--- src/rtl/bus_arb_pkg.sv ---
// Shared types and limits for the bus grant arbiter slice.
package bus_arb_pkg;

  typedef enum logic [1:0] {
    IDLE,
    GRANT,
    GAP
  } state_t;

  localparam int unsigned MAX_REQ        = 16;
  localparam int unsigned MAX_TURNAROUND = 15;

endpackage

--- src/rtl/bus_grant_arbiter_rr_picker.sv ---
// Round-robin winner search: first set request at or after ptr, wrapping.
module rr_picker #(
  parameter int unsigned NUM_REQ = 4
) (
  input  logic [NUM_REQ-1:0]         req,
  input  logic [$clog2(NUM_REQ)-1:0] ptr,
  output logic                       found,
  output logic [$clog2(NUM_REQ)-1:0] idx
);

  localparam int unsigned PW = $clog2(NUM_REQ);

  logic [2*NUM_REQ-1:0] w_dbl;
  logic [NUM_REQ-1:0]   w_rot;
  int unsigned          w_pos;
  int unsigned          w_sum;

  // Doubling req lets a plain right shift act as a rotate.
  assign w_dbl = {req, req} >> ptr;
  assign w_rot = w_dbl[NUM_REQ-1:0];

  always_comb begin
    w_pos = 0;
    for (int unsigned i = 0; i < NUM_REQ; i++) begin
      if (w_rot[NUM_REQ-1-i]) w_pos = NUM_REQ - 1 - i;
    end
    w_sum = w_pos + 32'(ptr);
    if (w_sum >= NUM_REQ) w_sum = w_sum - NUM_REQ;
    found = |w_rot;
    idx   = PW'(w_sum);
  end

endmodule

--- src/rtl/bus_grant_arbiter.sv ---
// Round-robin bus grant arbiter with max-hold revoke and dead-bus turnaround gap.
module bus_grant_arbiter
  import bus_arb_pkg::*;
#(
  parameter int unsigned NUM_REQ    = 4,
  parameter int unsigned MAX_HOLD   = 16,
  parameter int unsigned TURNAROUND = 1
) (
  input  logic                       clk,
  input  logic                       reset,
  input  logic [NUM_REQ-1:0]         req,
  output logic [NUM_REQ-1:0]         enable,
  output logic [$clog2(NUM_REQ)-1:0] grant_id,
  output logic                       busy,
  output logic                       timeout
);

  localparam int unsigned PW = $clog2(NUM_REQ);
  localparam int unsigned HW = $clog2(MAX_HOLD + 1);
  localparam logic [HW-1:0] HOLD_LIM = HW'(MAX_HOLD);
  localparam logic [3:0]    GAP_LIM  = 4'(TURNAROUND);
  localparam logic [PW-1:0] LAST_IDX = PW'(NUM_REQ - 1);

  if (NUM_REQ < 2 || NUM_REQ > MAX_REQ) begin : g_bad_num_req
    $error("bus_grant_arbiter: NUM_REQ must be 2..16");
  end
  if (MAX_HOLD < 1 || MAX_HOLD > 255) begin : g_bad_max_hold
    $error("bus_grant_arbiter: MAX_HOLD must be 1..255");
  end
  if (TURNAROUND < 1 || TURNAROUND > MAX_TURNAROUND) begin : g_bad_turnaround
    $error("bus_grant_arbiter: TURNAROUND must be 1..15");
  end

  state_t               r_state, w_state_n;
  logic [PW-1:0]        r_ptr, w_ptr_n;
  logic [HW-1:0]        r_hold, w_hold_n;
  logic [3:0]           r_gap, w_gap_n;
  logic [NUM_REQ-1:0]   r_enable, w_enable_n;
  logic [PW-1:0]        r_grant_id, w_grant_id_n;
  logic                 r_timeout, w_timeout_n;
  logic                 w_found;
  logic [PW-1:0]        w_idx;
  logic                 w_at_max;

  rr_picker #(.NUM_REQ(NUM_REQ)) u_picker (
    .req   (req),
    .ptr   (r_ptr),
    .found (w_found),
    .idx   (w_idx)
  );

  assign w_at_max = (r_hold == HOLD_LIM);

  always_comb begin
    w_state_n    = r_state;
    w_ptr_n      = r_ptr;
    w_hold_n     = r_hold;
    w_gap_n      = r_gap;
    w_enable_n   = r_enable;
    w_grant_id_n = r_grant_id;
    w_timeout_n  = 1'b0;
    unique case (r_state)
      IDLE: begin
        if (w_found) begin
          w_state_n    = GRANT;
          w_enable_n   = NUM_REQ'(1) << w_idx;
          w_grant_id_n = w_idx;
          w_hold_n     = HW'(1);
        end
      end
      GRANT: begin
        // Hitting MAX_HOLD wins over a same-cycle release so timeout still fires.
        if (w_at_max || !req[r_grant_id]) begin
          w_state_n   = GAP;
          w_enable_n  = '0;
          w_ptr_n     = (r_grant_id == LAST_IDX) ? '0 : r_grant_id + PW'(1);
          w_gap_n     = 4'd1;
          w_timeout_n = w_at_max;
        end else begin
          w_hold_n = r_hold + HW'(1);
        end
      end
      GAP: begin
        if (r_gap < GAP_LIM) begin
          w_gap_n = r_gap + 4'd1;
        end else if (w_found) begin
          w_state_n    = GRANT;
          w_enable_n   = NUM_REQ'(1) << w_idx;
          w_grant_id_n = w_idx;
          w_hold_n     = HW'(1);
        end else begin
          w_state_n = IDLE;
        end
      end
      default: w_state_n = IDLE;
    endcase
  end

  always_ff @(posedge clk or posedge reset) begin
    if (reset) begin
      r_state    <= IDLE;
      r_ptr      <= '0;
      r_hold     <= '0;
      r_gap      <= '0;
      r_enable   <= '0;
      r_grant_id <= '0;
      r_timeout  <= 1'b0;
    end else begin
      r_state    <= w_state_n;
      r_ptr      <= w_ptr_n;
      r_hold     <= w_hold_n;
      r_gap      <= w_gap_n;
      r_enable   <= w_enable_n;
      r_grant_id <= w_grant_id_n;
      r_timeout  <= w_timeout_n;
    end
  end

  assign enable   = r_enable;
  assign grant_id = r_grant_id;
  assign busy     = |r_enable;
  assign timeout  = r_timeout;

endmodule

--- config.mk ---
export PLATFORM = ihp-sg13g2
export DESIGN_NAME = bus_grant_arbiter
export DESIGN_NICKNAME = d
export VERILOG_FILES = /design/src/rtl/bus_arb_pkg.sv /design/src/rtl/bus_grant_arbiter_rr_picker.sv /design/src/rtl/bus_grant_arbiter.sv
export SDC_FILE = /design/constraint.sdc
export NUM_CORES = 1
export LEC_CHECK = 0
export ABC_AREA = 1
export BUFFER_PORTS_ARGS = -buffer_cell sg13g2_buf_2
export CAP_MARGIN = 20
export CORE_MARGIN = 22
export CORE_UTILIZATION = 52
export DETAILED_ROUTE_END_ITERATION = 6
export PLACE_DENSITY = 0.76
export RECOVER_POWER = 100
export SLEW_MARGIN = 20
export SYNTH_ARGS = -nofsm -noshare
export SYNTH_HDL_FRONTEND = slang
export SYNTH_HIERARCHICAL = 1
export SYNTH_SLANG_ARGS = --single-unit
--- constraint.sdc ---
create_clock -name clk -period 1.13 [get_ports clk]
set_input_delay 0.1695 -clock clk [delete_from_list [all_inputs] [get_ports clk]]
set_output_delay 0.1695 -clock clk [all_outputs]
set_load 0.005 [all_outputs]
== After elaboration in Yosys (flattened, before gate mapping) ==
Index checks and enable logic that the tools add are counted.

* $add $sub $neg: 5
* Order comparisons: 3
* Equal/unequal tests: 9
* Shift operators: 2
* Muxes and demuxes: 29
* Reductions and logical operators: 14

{| class="wikitable"
|+ Operators with widths
! kind !! number
|-
| 2-bit two-way mux || 11
|-
| 4-bit two-way mux || 5
|-
| 5-bit two-way mux || 3
|-
| 5-bit case mux with 3 select lines || 1
|-
| 4-bit case mux with 3 select lines || 1
|-
| 3-bit AND reduction || 4
|-
| 2-bit != test, second input constant || 4
|-
| 4-bit case mux with 2 select lines || 1
|-
| 4-bit OR reduction || 2
|-
| 8-bit by 2-bit right shift with 4-bit output || 1
|-
| 2-bit case mux with 3 select lines || 1
|-
| 5-bit by 1-bit adder with 5-bit output, second input constant || 1
|-
| 5-bit == test, second input constant || 1
|-
| 4-bit by 1-bit adder with 4-bit output, second input constant || 1
|-
| 2-bit == test, second input constant || 2
|-
| 4-bit by 1-bit < comparator with 1-bit output, second input constant || 1
|-
| 1-bit two-way mux || 4
|-
| 2-bit case mux with 2 select lines || 1
|-
| 2-bit AND reduction || 2
|-
| 2-bit nonzero test || 2
|-
| 1-bit by 2-bit << shifter with 4-bit output, first input constant || 1
|-
| 2-bit by 2-bit adder with 3-bit output || 1
|-
| 3-bit greater-or-equal comparator, second input constant || 1
|-
| 2-bit by 3-bit < comparator with 1-bit output, second input constant || 1
|-
| 9 further kinds || 9
|}

* Register bits: 20
* Bits of input ports: 6
* Output and inout bits: 8
* Word-level logic and storage cells: 69

== Logic depth before layout (Yosys ltp) ==
Gate-level depths: netlist of run 1.

* Word-level depth: 12
* Gate-level depth with buffers: 15

== Modules after synthesis ==
Netlist of run 1, hierarchy kept.

{| class="wikitable"
|+ By module, submodules not included
! module !! times used !! cells an instance !! area an instance (µm²) !! seq. area each (µm²)
|-
| bus_grant_arbiter || 1 || 112 || 1750.9 || 979.8
|-
| rr_picker || 1 || 49 || 435.5 || 0.0
|}

== Worst setup path before layout of run 1 ==
No wires, ideal clock.

* Kind: reg2reg
* Start point: reg r_ptr[0]
* End point: reg r_enable[2], in the netlist enable[2]
* Setup time: 118 ps
* Data arrival time: 1089 ps
* Data required time: 1012 ps
* Setup slack: -77 ps
* Stages on the path, launching flop included: 14
* Buffers on the path: 0
* Clock period less this slack: 1207 ps
* Cell sequence: dfrbpq_1 > nand2_1 > nand2_2 > nand2_1 > nand2_2 > nand2b_1 > nand2_2 > nor2_1 > nand2_1 > nand2_1 > inv_1 > nor3_1 > nand2_1 > nand2_1

* Word-level cells in the longest chain between the ends: 12
* Elaborated cells on any way between the ends: 14
* Those cells by class: add/sub (2); order compare (1); shift (2); mux (8); reduce/logical (1)

{| class="wikitable"
|+ Ends and longest elaborated chain
! item !! RTL line !! source
|-
| start: declaration || bus_grant_arbiter.sv:35 || <nowiki>logic [PW-1:0] r_ptr, w_ptr_n;</nowiki>
|-
| start signal: assignment || bus_grant_arbiter.sv:110 || <nowiki>r_ptr <= w_ptr_n;</nowiki>
|-
| 8-bit by 2-bit right shift with 4-bit output || bus_grant_arbiter_rr_picker.sv:19 || <nowiki>assign w_dbl = {req, req} >> ptr;</nowiki>
|-
| 2-bit two-way mux (4 in series) || bus_grant_arbiter_rr_picker.sv:25 || <nowiki>if (w_rot[NUM_REQ-1-i]) w_pos = NUM_REQ - 1 - i;</nowiki>
|-
| 2-bit by 2-bit adder with 3-bit output (*) || bus_grant_arbiter_rr_picker.sv:27 || <nowiki>w_sum = w_pos + 32'(ptr);</nowiki>
|-
| 3-bit greater-or-equal comparator or 2-bit by 1-bit subtractor with 2-bit output (tied branches) || bus_grant_arbiter_rr_picker.sv:28 || <nowiki>if (w_sum >= NUM_REQ) w_sum = w_sum - NUM_REQ;</nowiki>
|-
| 2-bit two-way mux (*) || bus_grant_arbiter_rr_picker.sv:28 ||
|-
| net w_idx[1] || bus_grant_arbiter.sv:42 || <nowiki>logic [PW-1:0] w_idx;</nowiki>
|-
| 1-bit by 2-bit << shifter with 4-bit output (*) || bus_grant_arbiter.sv:66, bus_grant_arbiter.sv:88 ||
|-
| 4-bit two-way mux (*) || bus_grant_arbiter.sv:64, bus_grant_arbiter.sv:86 ||
|-
| 4-bit two-way mux || bus_grant_arbiter.sv:84 || <nowiki>if (r_gap < GAP_LIM) begin</nowiki>
|-
| 4-bit case mux with 3 select lines (*) || bus_grant_arbiter.sv:62 || <nowiki>unique case (r_state)</nowiki>
|-
| end signal: assignment || bus_grant_arbiter.sv:113 || <nowiki>r_enable <= w_enable_n;</nowiki>
|-
| end: declaration || bus_grant_arbiter.sv:38 || <nowiki>logic [NUM_REQ-1:0] r_enable, w_enable_n;</nowiki>
|}

Mark *: on every way through the listed nets, which the timed path passes. The rest lies on a longest branch. The select of a mux whose other input is x is not followed.
A chain may end at the register's enable or synchronous reset.

== Worst setup path in the final report of run 1 ==
Same ends and word-level chain as after synthesis.

==> flow_summary.json, run 1 <==
{
  "die_w_um": 109,
  "cts-buffers-inserted": 5,
  "start_util_pct": 56.2,
  "finalClockSkew_ns": 0.00832,
  "clk_pin_slew_ns": 0.06,
  "yosys_warnings": 4,
  "worstPathArrival_ns": 1.41,
  "synth_top_area_share_pct": 44.8,
  "max_freq_mhz": 751,
  "crit_slowest_cell": "dfrbpq_2",
  "antenna_cells": 0,
  "cpMostUsedCell": "nand2_2",
  "ys_ff_latch": 20,
  "synth_common_cells": "nand2_1 (51), dfrbpq_1 (20), nand3_1 (19)",
  "synth.most_common_cell": "nand2_1",
  "vias_per_cell": 5.60,
  "hold_viol_final": 0,
  "path_class": "register to register",
  "portBuffers": 13,
  "setup-violations-final": 12,
  "synth_nets": 167,
  "worst_pin_slew_ns": 0.217,
  "routabilityCongestion": 0.458,
  "ios": 14,
  "hold_class": "primary input to async pin",
  "cts_hold_buf": 0,
  "required_ns": 1.21,
  "grt.overflow.total": 0,
  "metal3_length_um": 1400,
  "cts-root-buf": "buf_2",
  "syn_area_per_cell_um2": 13.6,
  "p_per_area_nw_per_um2": 1270,
  "route.antenna.remaining_nets": 0,
  "crit_path_start_kind": "register",
  "drv_fanout": 0,
  "cp_max_fo": 6,
  "synth.distinct_cells": 21,
  "clk_path_buf_depth": 2,
  "final_util_pct": 69.3,
  "synth_top_area_cell": "dfrbpq_1",
  "clock_sinks": 20,
  "synth_flop_cell": "dfrbpq_1",
  "setup_slack_ns": -0.201,
  "total_power_mw": 3.43,
  "wire_per_inst_um": 19.9,
  "fin_setup_tns_ns": -1.82,
  "num_vias": 1164,
  "syn_area_um2": 2190,
  "grt_pass1_wl_um": 6720,
  "ys_seq_area_share_pct": 44.8,
  "synthTopCellsByArea": "dfrbpq_1 (45%), nand2_1 (17%), nand2_2 (8.0%)",
  "failed_checks": "negative setup slack",
  "tap_cells": 0,
  "die_area_um2": 11800,
  "cp-end-kind": "register",
  "synth_cells": 161,
  "fp.coreArea_um2": 3890,
  "grt_usage_pct": 5.04,
  "detailedPlacementHpwl_um": 2990,
  "final_nets": 213,
  "drv_slew": 0,
  "leakagePower_nw": 89.0,
  "metal2_length_um": 2520,
  "period_share_pct": 118,
  "antenna_found_initial": 0,
  "drt_iter0_drc": 97,
  "status": "finished, violations left",
  "drive_above_1_share_pct": 31.3,
  "grt_max_degree": 9,
  "drc_errors": 0,
  "h-tree-depth": 2,
  "slew-limit-headroom_pct": 91.3,
  "grt_pass1_vias": 1151,
  "maxCapViolCount": 0,
  "metal4_length_um": 221,
  "area_delta_synth_final_pct": 23.2,
  "routed_wl_um": 4140,
  "critPathMaxStageDelay_ns": 0.25,
  "insertion_delay_ns": 0.19,
  "vdd_drop_max_mv": 11.5,
  "period_minus_slack_ns": 1.33,
  "die_h_um": 109,
  "rsz0062_at_grt": "yes",
  "cts_tree": "done",
  "path_cells": "nand2_2, buf_1, nand3_1, nand2_1, nand2_2, nand2_2, nand2_1, nand2_2, nand2_2, nand2_2, inv_2, nor3_2, nand2_1, nand2_1",
  "fp-row-count": 16,
  "first_pass_iters": 4
}
[routing by layer]
metal   part of all wire [%]  vias to the layer above  global-route usage [%]
Metal4                   5.3                        0                   0.120
Metal2                    61                      501                    14.7
Metal1                     -                      621                       -
Metal3                    34                       42                    6.42
Metal5                     0                        -                       0
[per-stage QoR]
step | worst slack (ns) | instances | cell area [um2] | hold WS, ns
floorplan | 0.00405 | 161 | 2190 | 0.257
global placement | -0.0781 | 192 | 2440 | 0.265
detailed placement | -0.135 | 192 | 2440 | 0.270
CTS | -0.103 | 204 | 2650 | 0.230
global route | -0.323 | 208 | 2690 | 0.219
finish | -0.201 | 208 | 2690 | 0.227
[state kept, by name (all words and copies together) (netlist names)]
signal and flops:
r_hold 5, timeout 1, r_ptr 2, r_state 2
grant_id 2, enable 4, r_gap 4
[where the power goes]
part | internal (mW) | switching, mW
logic | 0.757 | 1.05
registers | 1.22 | 0.128
clock network | 0.118 | 0.154
[area by class of cell]
| class | instances | area (um2) |
|---|---|---|
| Sequential cell | 20 | 982 |
| Clock buffer | 8 | 67.1 |
| Fill cell | 197 | 1200 |
| Timing Repair Buffer | 41 | 357 |
| Multi-Input combinational cell | 124 | 1180 |
| Inverter | 15 | 105 |
[worst max-delay path: cells and delay by family (launching register included)]
family / cells / cell delay [ns]
buffers and inverters: 2 / 0.12
DFF: 1 / 0.25
and+or+nand+nor: 12 / 0.85
[logic make-up (layout without fill, tap and decap cells)]
| group | Yosys count | in the layout | share of synthesized area (%) |
|---|---|---|---|
| AOI/OAI and AO/OA | 6 | 6 | 2.49 |
| xor gates and xnor gates | 2 | 2 | 1.33 |
| buffers and inverters | 17 | 64 | 6.14 |
| DFF | 20 | 20 | 44.8 |
| and+or+nand+nor | 116 | 116 | 45.2 |
[placed cells by master (no fill, tap or decap), types with 2 or more instances in the layout]
cell / n
nand2_2: 36
buf_1: 35
nand2_1: 31
nand3_1: 19
dfrbpq_1: 19
buf_2: 11
inv_1: 10
nor2_1: 7
o21ai_1: 5
nor2b_1: 4
nor2_2: 4
nor3_1: 4
nor3_2: 4
inv_2: 3
buf_8: 3
nand2b_1: 2
nand4_1: 2
xnor2_1: 2
[worst paths after layout]
path | slack, ns | to | depth (start not counted) | from
worst min register to register | 0.29 | r_gap[2] | 1 | r_gap[2]
worst max-delay path | -0.20 | enable[2] | 14 | r_ptr[0]
worst min-delay path | 0.23 | enable[0] | 2 | reset
worst max register to register | -0.20 | enable[2] | 14 | r_ptr[0]
max in group asynchronous | 0.62 | r_gap[0] | 3 | reset
min in group clk | 0.29 | r_gap[2] | 1 | r_gap[2]
[repair_timing]
| item | CTS | global route |
|---|---|---|
| endpoints found under the setup margin | 12 | 13 |
| cloned | 0 | 0 |
| setup buffers | 4 | 4 |
| pin swaps | 17 | 12 |
| resized for setup | 25 | 5 |
Note: power is estimated with default switching activity, not from simulation.
==> run 2, diff against run 1 <==
CORE_UTILIZATION = 50   (was 52)
PLACE_DENSITY = 0.74   (was 0.76)
==> run 2 against run 1 <==
Effect of this change:
- the run still ends with negative setup slack unresolved
- die area grew 2.4%
- global-route usage shrank 0.26 points
- first-iteration DRC count shrank 27%
- non-clock buffer count grew 4
- worst hold slack gained 0.034 ns
- clock power is essentially flat
- largest cell class unchanged
==> flow_summary.json, run 2 (same netlist as run 1, synthesis figures left out) <==
{
  "cpMostUsedCell": "nand2_2",
  "failed_checks": "negative setup slack",
  "setup_slack_ns": -0.144,
  "crit_slowest_cell": "dfrbpq_2",
  "grt.busiest_layer": "Metal2",
  "fp-row-count": 17,
  "vias_per_cell": 5.59,
  "first_pass_iters": 4,
  "drv_fanout": 0,
  "grt_max_degree": 9,
  "dp.cells": 194,
  "drive_above_1_share_pct": 27.4,
  "die_area_um2": 12100,
  "nFillCells": 230,
  "whs_ns": 0.261,
  "fp.coreArea_um2": 4230,
  "antenna_found_initial": 0,
  "h-tree-depth": 2,
  "cp.buffers_inverters": 1,
  "hold_viol_final": 0,
  "ios": 14,
  "grt_usage_pct": 4.78,
  "grt_pass1_wl_um": 6670,
  "die_h_um": 110,
  "fin_cells": 212,
  "drv_slew": 0,
  "rr_worst_depth": 14,
  "die_w_um": 110,
  "cts-root-buf": "buf_2",
  "final_nets": 217,
  "pre_cts_slack_ns": -0.123,
  "rsz0062_at_grt": "yes",
  "crit_path_start_kind": "register",
  "critPathMaxStageDelay_ns": 0.27,
  "area_delta_synth_final_pct": 23.3,
  "cp-end-kind": "register",
  "slew-limit-headroom_pct": 91.9,
  "insertion_delay_ns": 0.19,
  "r2r_slack_ns": -0.14,
  "cts-buffers-inserted": 5,
  "routabilityCongestion": 0.494,
  "tap_cells": 0,
  "grt_pass1_vias": 1170,
  "antenna_cells": 0,
  "use_metal3_pct": 6.93,
  "num_vias": 1185,
  "period_minus_slack_ns": 1.27,
  "start_util_pct": 51.7,
  "crit_family": "simple AND/OR/NAND/NOR gates",
  "clk_pin_slew_ns": 0.07,
  "p_per_area_nw_per_um2": 1250,
  "route.antenna.remaining_nets": 0,
  "worst_pin_slew_ns": 0.204,
  "grt.overflow.total": 0,
  "final_common_cell": "buf_1",
  "path_cells": "inv_8, nand2_2, nand2_2, nand2_2, nand2_2, nor2_2, nand2_2, nand2_1, nand2_1, nand2_2, nand2_2, nor3_2, nand2_1, nand2_1",
  "wire_per_inst_um": 18.6,
  "max_flop_register": "r_hold",
  "cts_tree": "done",
  "vdd_drop_max_mv": 25.4,
  "period_share_pct": 113,
  "cp_max_fo": 6,
  "largest_reg_flops": 5,
  "maxCapViolCount": 0,
  "cts_hold_buf": 0,
  "hold_class": "primary input to async pin",
  "required_ns": 1.20,
  "final_cell_mix": "buf_1 (38), nand2_1 (37), nand2_2 (30), nand3_1 (19), dfrbpq_1 (19)",
  "worst_r2r_endpoint": "enable[0]",
  "r2r-start": "r_ptr[0]",
  "final_util_pct": 63.8,
  "drc_errors": 0,
  "globalRoutemetal2Util_pct": 13.0,
  "total_power_mw": 3.38,
  "detailedPlacementHpwl_um": 2820,
  "finalClockSkew_ns": 0.00672,
  "clock_sinks": 20,
  "clk_path_buf_depth": 2,
  "grt_use_metal4_pct": 0,
  "portBuffers": 13,
  "worstPathArrival_ns": 1.34,
  "status": "finished, violations left",
  "drt_iter0_drc": 71,
  "setup-violations-final": 12,
  "leakagePower_nw": 108,
  "routed_wl_um": 3950,
  "path_class": "register to register",
  "max_freq_mhz": 785
}
==> run 2: through the flow <==
stage	instance area [um2]	setup TNS [ns]
after floorplan	2190	0
after global placement	2450	-0.783
after detailed placement	2450	-0.954
after CTS	2590	-0.916
after global routing	2700	-2.57
final	2700	-1.32
==> run 2: report_power, final <==
part / internal [mW] / total (mW) / switching [mW]
Sequential: 1.22 / 1.35 / 0.130
Combinational: 0.756 / 1.76 / 1.00
Clock: 0.118 / 0.270 / 0.152
Total: 2.09 / 3.38 / 1.29
==> run 2: area by class of cell <==
type,count,area [um2],share of cell area (%)
flip-flops and latches,20,982,36.4
clock buffers,8,67.1,2.49
inverters,15,109,4.04
repair buffers,45,385,14.3
multi-input cells,124,1150,42.8
==> run 2: worst max-delay path by stage <==
stage                            to  depth (start not counted)      from
after floorplan           enable[2]                         13  r_ptr[0]
after global placement    enable[3]                         14  r_ptr[0]
after detailed placement  enable[1]                         12  r_ptr[0]
after CTS                 enable[1]                         13  r_ptr[0]
after global routing      enable[1]                         14  r_ptr[0]
final                     enable[0]                         14  r_ptr[0]
==> run 2: worst reg2reg max path, delay by kind of cell, from the launching register on <==
| family | cells | stage delay (ns) |
|---|---|---|
| buffers and inverters | 1 | 0.05 |
| flip-flops | 1 | 0.27 |
| AND/OR/NAND/NOR | 13 | 0.84 |
==> run 2: repair_timing <==
| item | 4_1_cts | 5_1_grt |
|---|---|---|
| gates resized for setup | 12 | 13 |
| setup buffers | 3 | 7 |
| setup endpoints to repair | 11 | 14 |
| pin swaps | 14 | 10 |
==> run 2: per-layer routing <==
layer | routed length, um | vias to the layer above
Metal1 | - | 630
Metal2 | 2290 | 523
Metal5 | 0 | -
Metal4 | 141 | 0
Metal3 | 1520 | 32
==> run 3, diff against run 2 <==
BUFFER_PORTS_ARGS = -buffer_cell sg13g2_buf_1   (was -buffer_cell sg13g2_buf_2)
CORE_UTILIZATION = 43   (was 50)
PLACE_DENSITY = not set   (was 0.74)
==> run 3 against run 2 <==
Effect of this change:
- the run still ends with negative setup slack unresolved
- die area is 9.6% higher
- first-iteration DRC count is 13% higher
- clock power is 31% higher
- worst hold slack better by 0.016 ns
- utilization is 8.2 points lower
- cell count is 1.9% lower
- sequential power hardly changed
- non-clock buffer count is 4 lower
- global-route usage is 0.37 points lower
- routed wire length is 2.1% lower
- power is 1.1% higher
- critical path type unchanged
- largest power group unchanged
- highest routed layer unchanged
==> flow_summary.json, run 3 (same netlist as run 1, synthesis figures left out) <==
{
  "cp-endpoint": "enable[0]",
  "vdd_drop_max_mv": 13.5,
  "drc_errors": 0,
  "dp.cells": 195,
  "critPathLaunch": "r_ptr[0]",
  "total_power_mw": 3.42,
  "worst_pin_slew_ns": 0.215,
  "grt.overflow.total": 0,
  "design_area_um2": 2690,
  "cp_max_fo": 6,
  "drv_slew": 0,
  "setup-violations-final": 12,
  "drt_iter0_drc": 80,
  "fp.coreArea_um2": 4830,
  "antenna_found_initial": 0,
  "area_delta_synth_final_pct": 23.0,
  "rr_worst_depth": 14,
  "cts_hold_buf": 0,
  "hold_viol_final": 0,
  "vias_per_cell": 5.36,
  "clk_path_buf_depth": 2,
  "setup_slack_ns": -0.126,
  "grt_pass1_wl_um": 6780,
  "hold_class": "register to register",
  "leakagePower_nw": 147,
  "dpl-instance-area_um2": 2440,
  "maxCapViolCount": 0,
  "required_ns": 1.20,
  "clock_sinks": 20,
  "largest_reg_flops": 5,
  "cts-root-buf": "buf_4",
  "portBuffers": 13,
  "rsz0062_at_grt": "yes",
  "drive_above_1_share_pct": 27.4,
  "tap_cells": 0,
  "period_share_pct": 111,
  "path_class": "register to register",
  "routed_wl_um": 3860,
  "cp-end-kind": "register",
  "crit_path_start_kind": "register",
  "fp-row-count": 18,
  "wire_per_inst_um": 18.6,
  "grt_max_degree": 9,
  "die_h_um": 115,
  "start_util_pct": 45.2,
  "cts-buffers-inserted": 5,
  "max_flop_register": "r_hold",
  "detailedPlacementHpwl_um": 2890,
  "die_w_um": 115,
  "cts_tree": "done",
  "r2r-start": "r_ptr[0]",
  "max_freq_mhz": 796,
  "period_minus_slack_ns": 1.26,
  "final_common_cell": "buf_1",
  "final_cell_mix": "buf_1 (40), nand2_2 (34), nand2_1 (33), nand3_1 (19), dfrbpq_1 (19)",
  "ios": 14,
  "route.antenna.remaining_nets": 0,
  "grt_usage_pct": 4.41,
  "insertion_delay_ns": 0.19,
  "h-tree-depth": 2,
  "routabilityCongestion": 0.489,
  "fin_cells": 208,
  "finalClockSkew_ns": 0.00602,
  "final_nets": 213,
  "first_pass_iters": 4,
  "failed_checks": "negative setup slack",
  "slew-limit-headroom_pct": 91.4,
  "grt_pass1_vias": 1160,
  "worstPathArrival_ns": 1.33,
  "die_area_um2": 13300,
  "status": "finished, violations left",
  "r2r_slack_ns": -0.13,
  "p_per_area_nw_per_um2": 1270,
  "pre_cts_slack_ns": -0.118,
  "clk_pin_slew_ns": 0.04,
  "antenna_cells": 0,
  "drv_fanout": 0,
  "fin_setup_tns_ns": -0.954,
  "num_vias": 1114,
  "worst_r2r_endpoint": "enable[0]"
}
run 3: report_power, final:
group / total [mW] / switching, mW / internal (mW)
registers: 1.35 / 0.119 / 1.23
clock network: 0.354 / 0.161 / 0.192
logic: 1.72 / 1.01 / 0.707
total: 3.42 / 1.29 / 2.13
run 3: per-layer routing:
metal / up-vias / track usage [%] / wire length [um]
Metal5: - / 0 / 0
Metal4: 0 / 0 / 70
Metal3: 14 / 5.80 / 1410
Metal2: 476 / 12.8 / 2380
Metal1: 624 / - / -
run 3: cell type report:
| cell class | count | area, um2 |
|---|---|---|
| fillers | 284 | 2140 |
| multi-input cells | 124 | 1170 |
| flip-flops and latches | 20 | 982 |
| repair buffers | 41 | 334 |
| inverters | 15 | 109 |
| clock buffers | 8 | 94.3 |
run 3: worst min path at each step:
stage,slack (ns),from,end,depth (start not counted)
final,0.28,r_gap[2],r_gap[2],1
after global routing,0.29,r_gap[2],r_gap[2],1
after CTS,0.28,r_gap[2],r_gap[2],1
after detailed placement,0.27,r_gap[1],r_gap[1],1
after global placement,0.27,r_gap[2],r_gap[2],1
after floorplan,0.26,r_gap[1],r_gap[1],1
run 3: critical path: stages (launching register included):
cell and delay [ns]:
dfrbpq_2 0.25, inv_8 0.05, nand2_2 0.04, nand2_2 0.06
nand2_2 0.04, nand2_2 0.05, nor2_2 0.10, nand2_2 0.08
nand2_2 0.04, nand2_2 0.05, nand2_2 0.04, nand2_2 0.10
nor3_2 0.12, nand2_1 0.09, nand2_1 0.04
run 3: repair_timing:
item | 4_1_cts | 5_1_grt
pin swaps | 5 | 16
resized for setup | 14 | 16
setup endpoints to repair | 12 | 12
setup buffers | 4 | 1
run 3: through the flow:
step / hold slack [ns] / utilization [%]
floorplan: 0.257 / -
global placement: 0.266 / 50.4
detailed placement: 0.267 / 50.4
CTS: 0.280 / 54.4
global route: 0.286 / 55.6
finish: 0.277 / 55.6
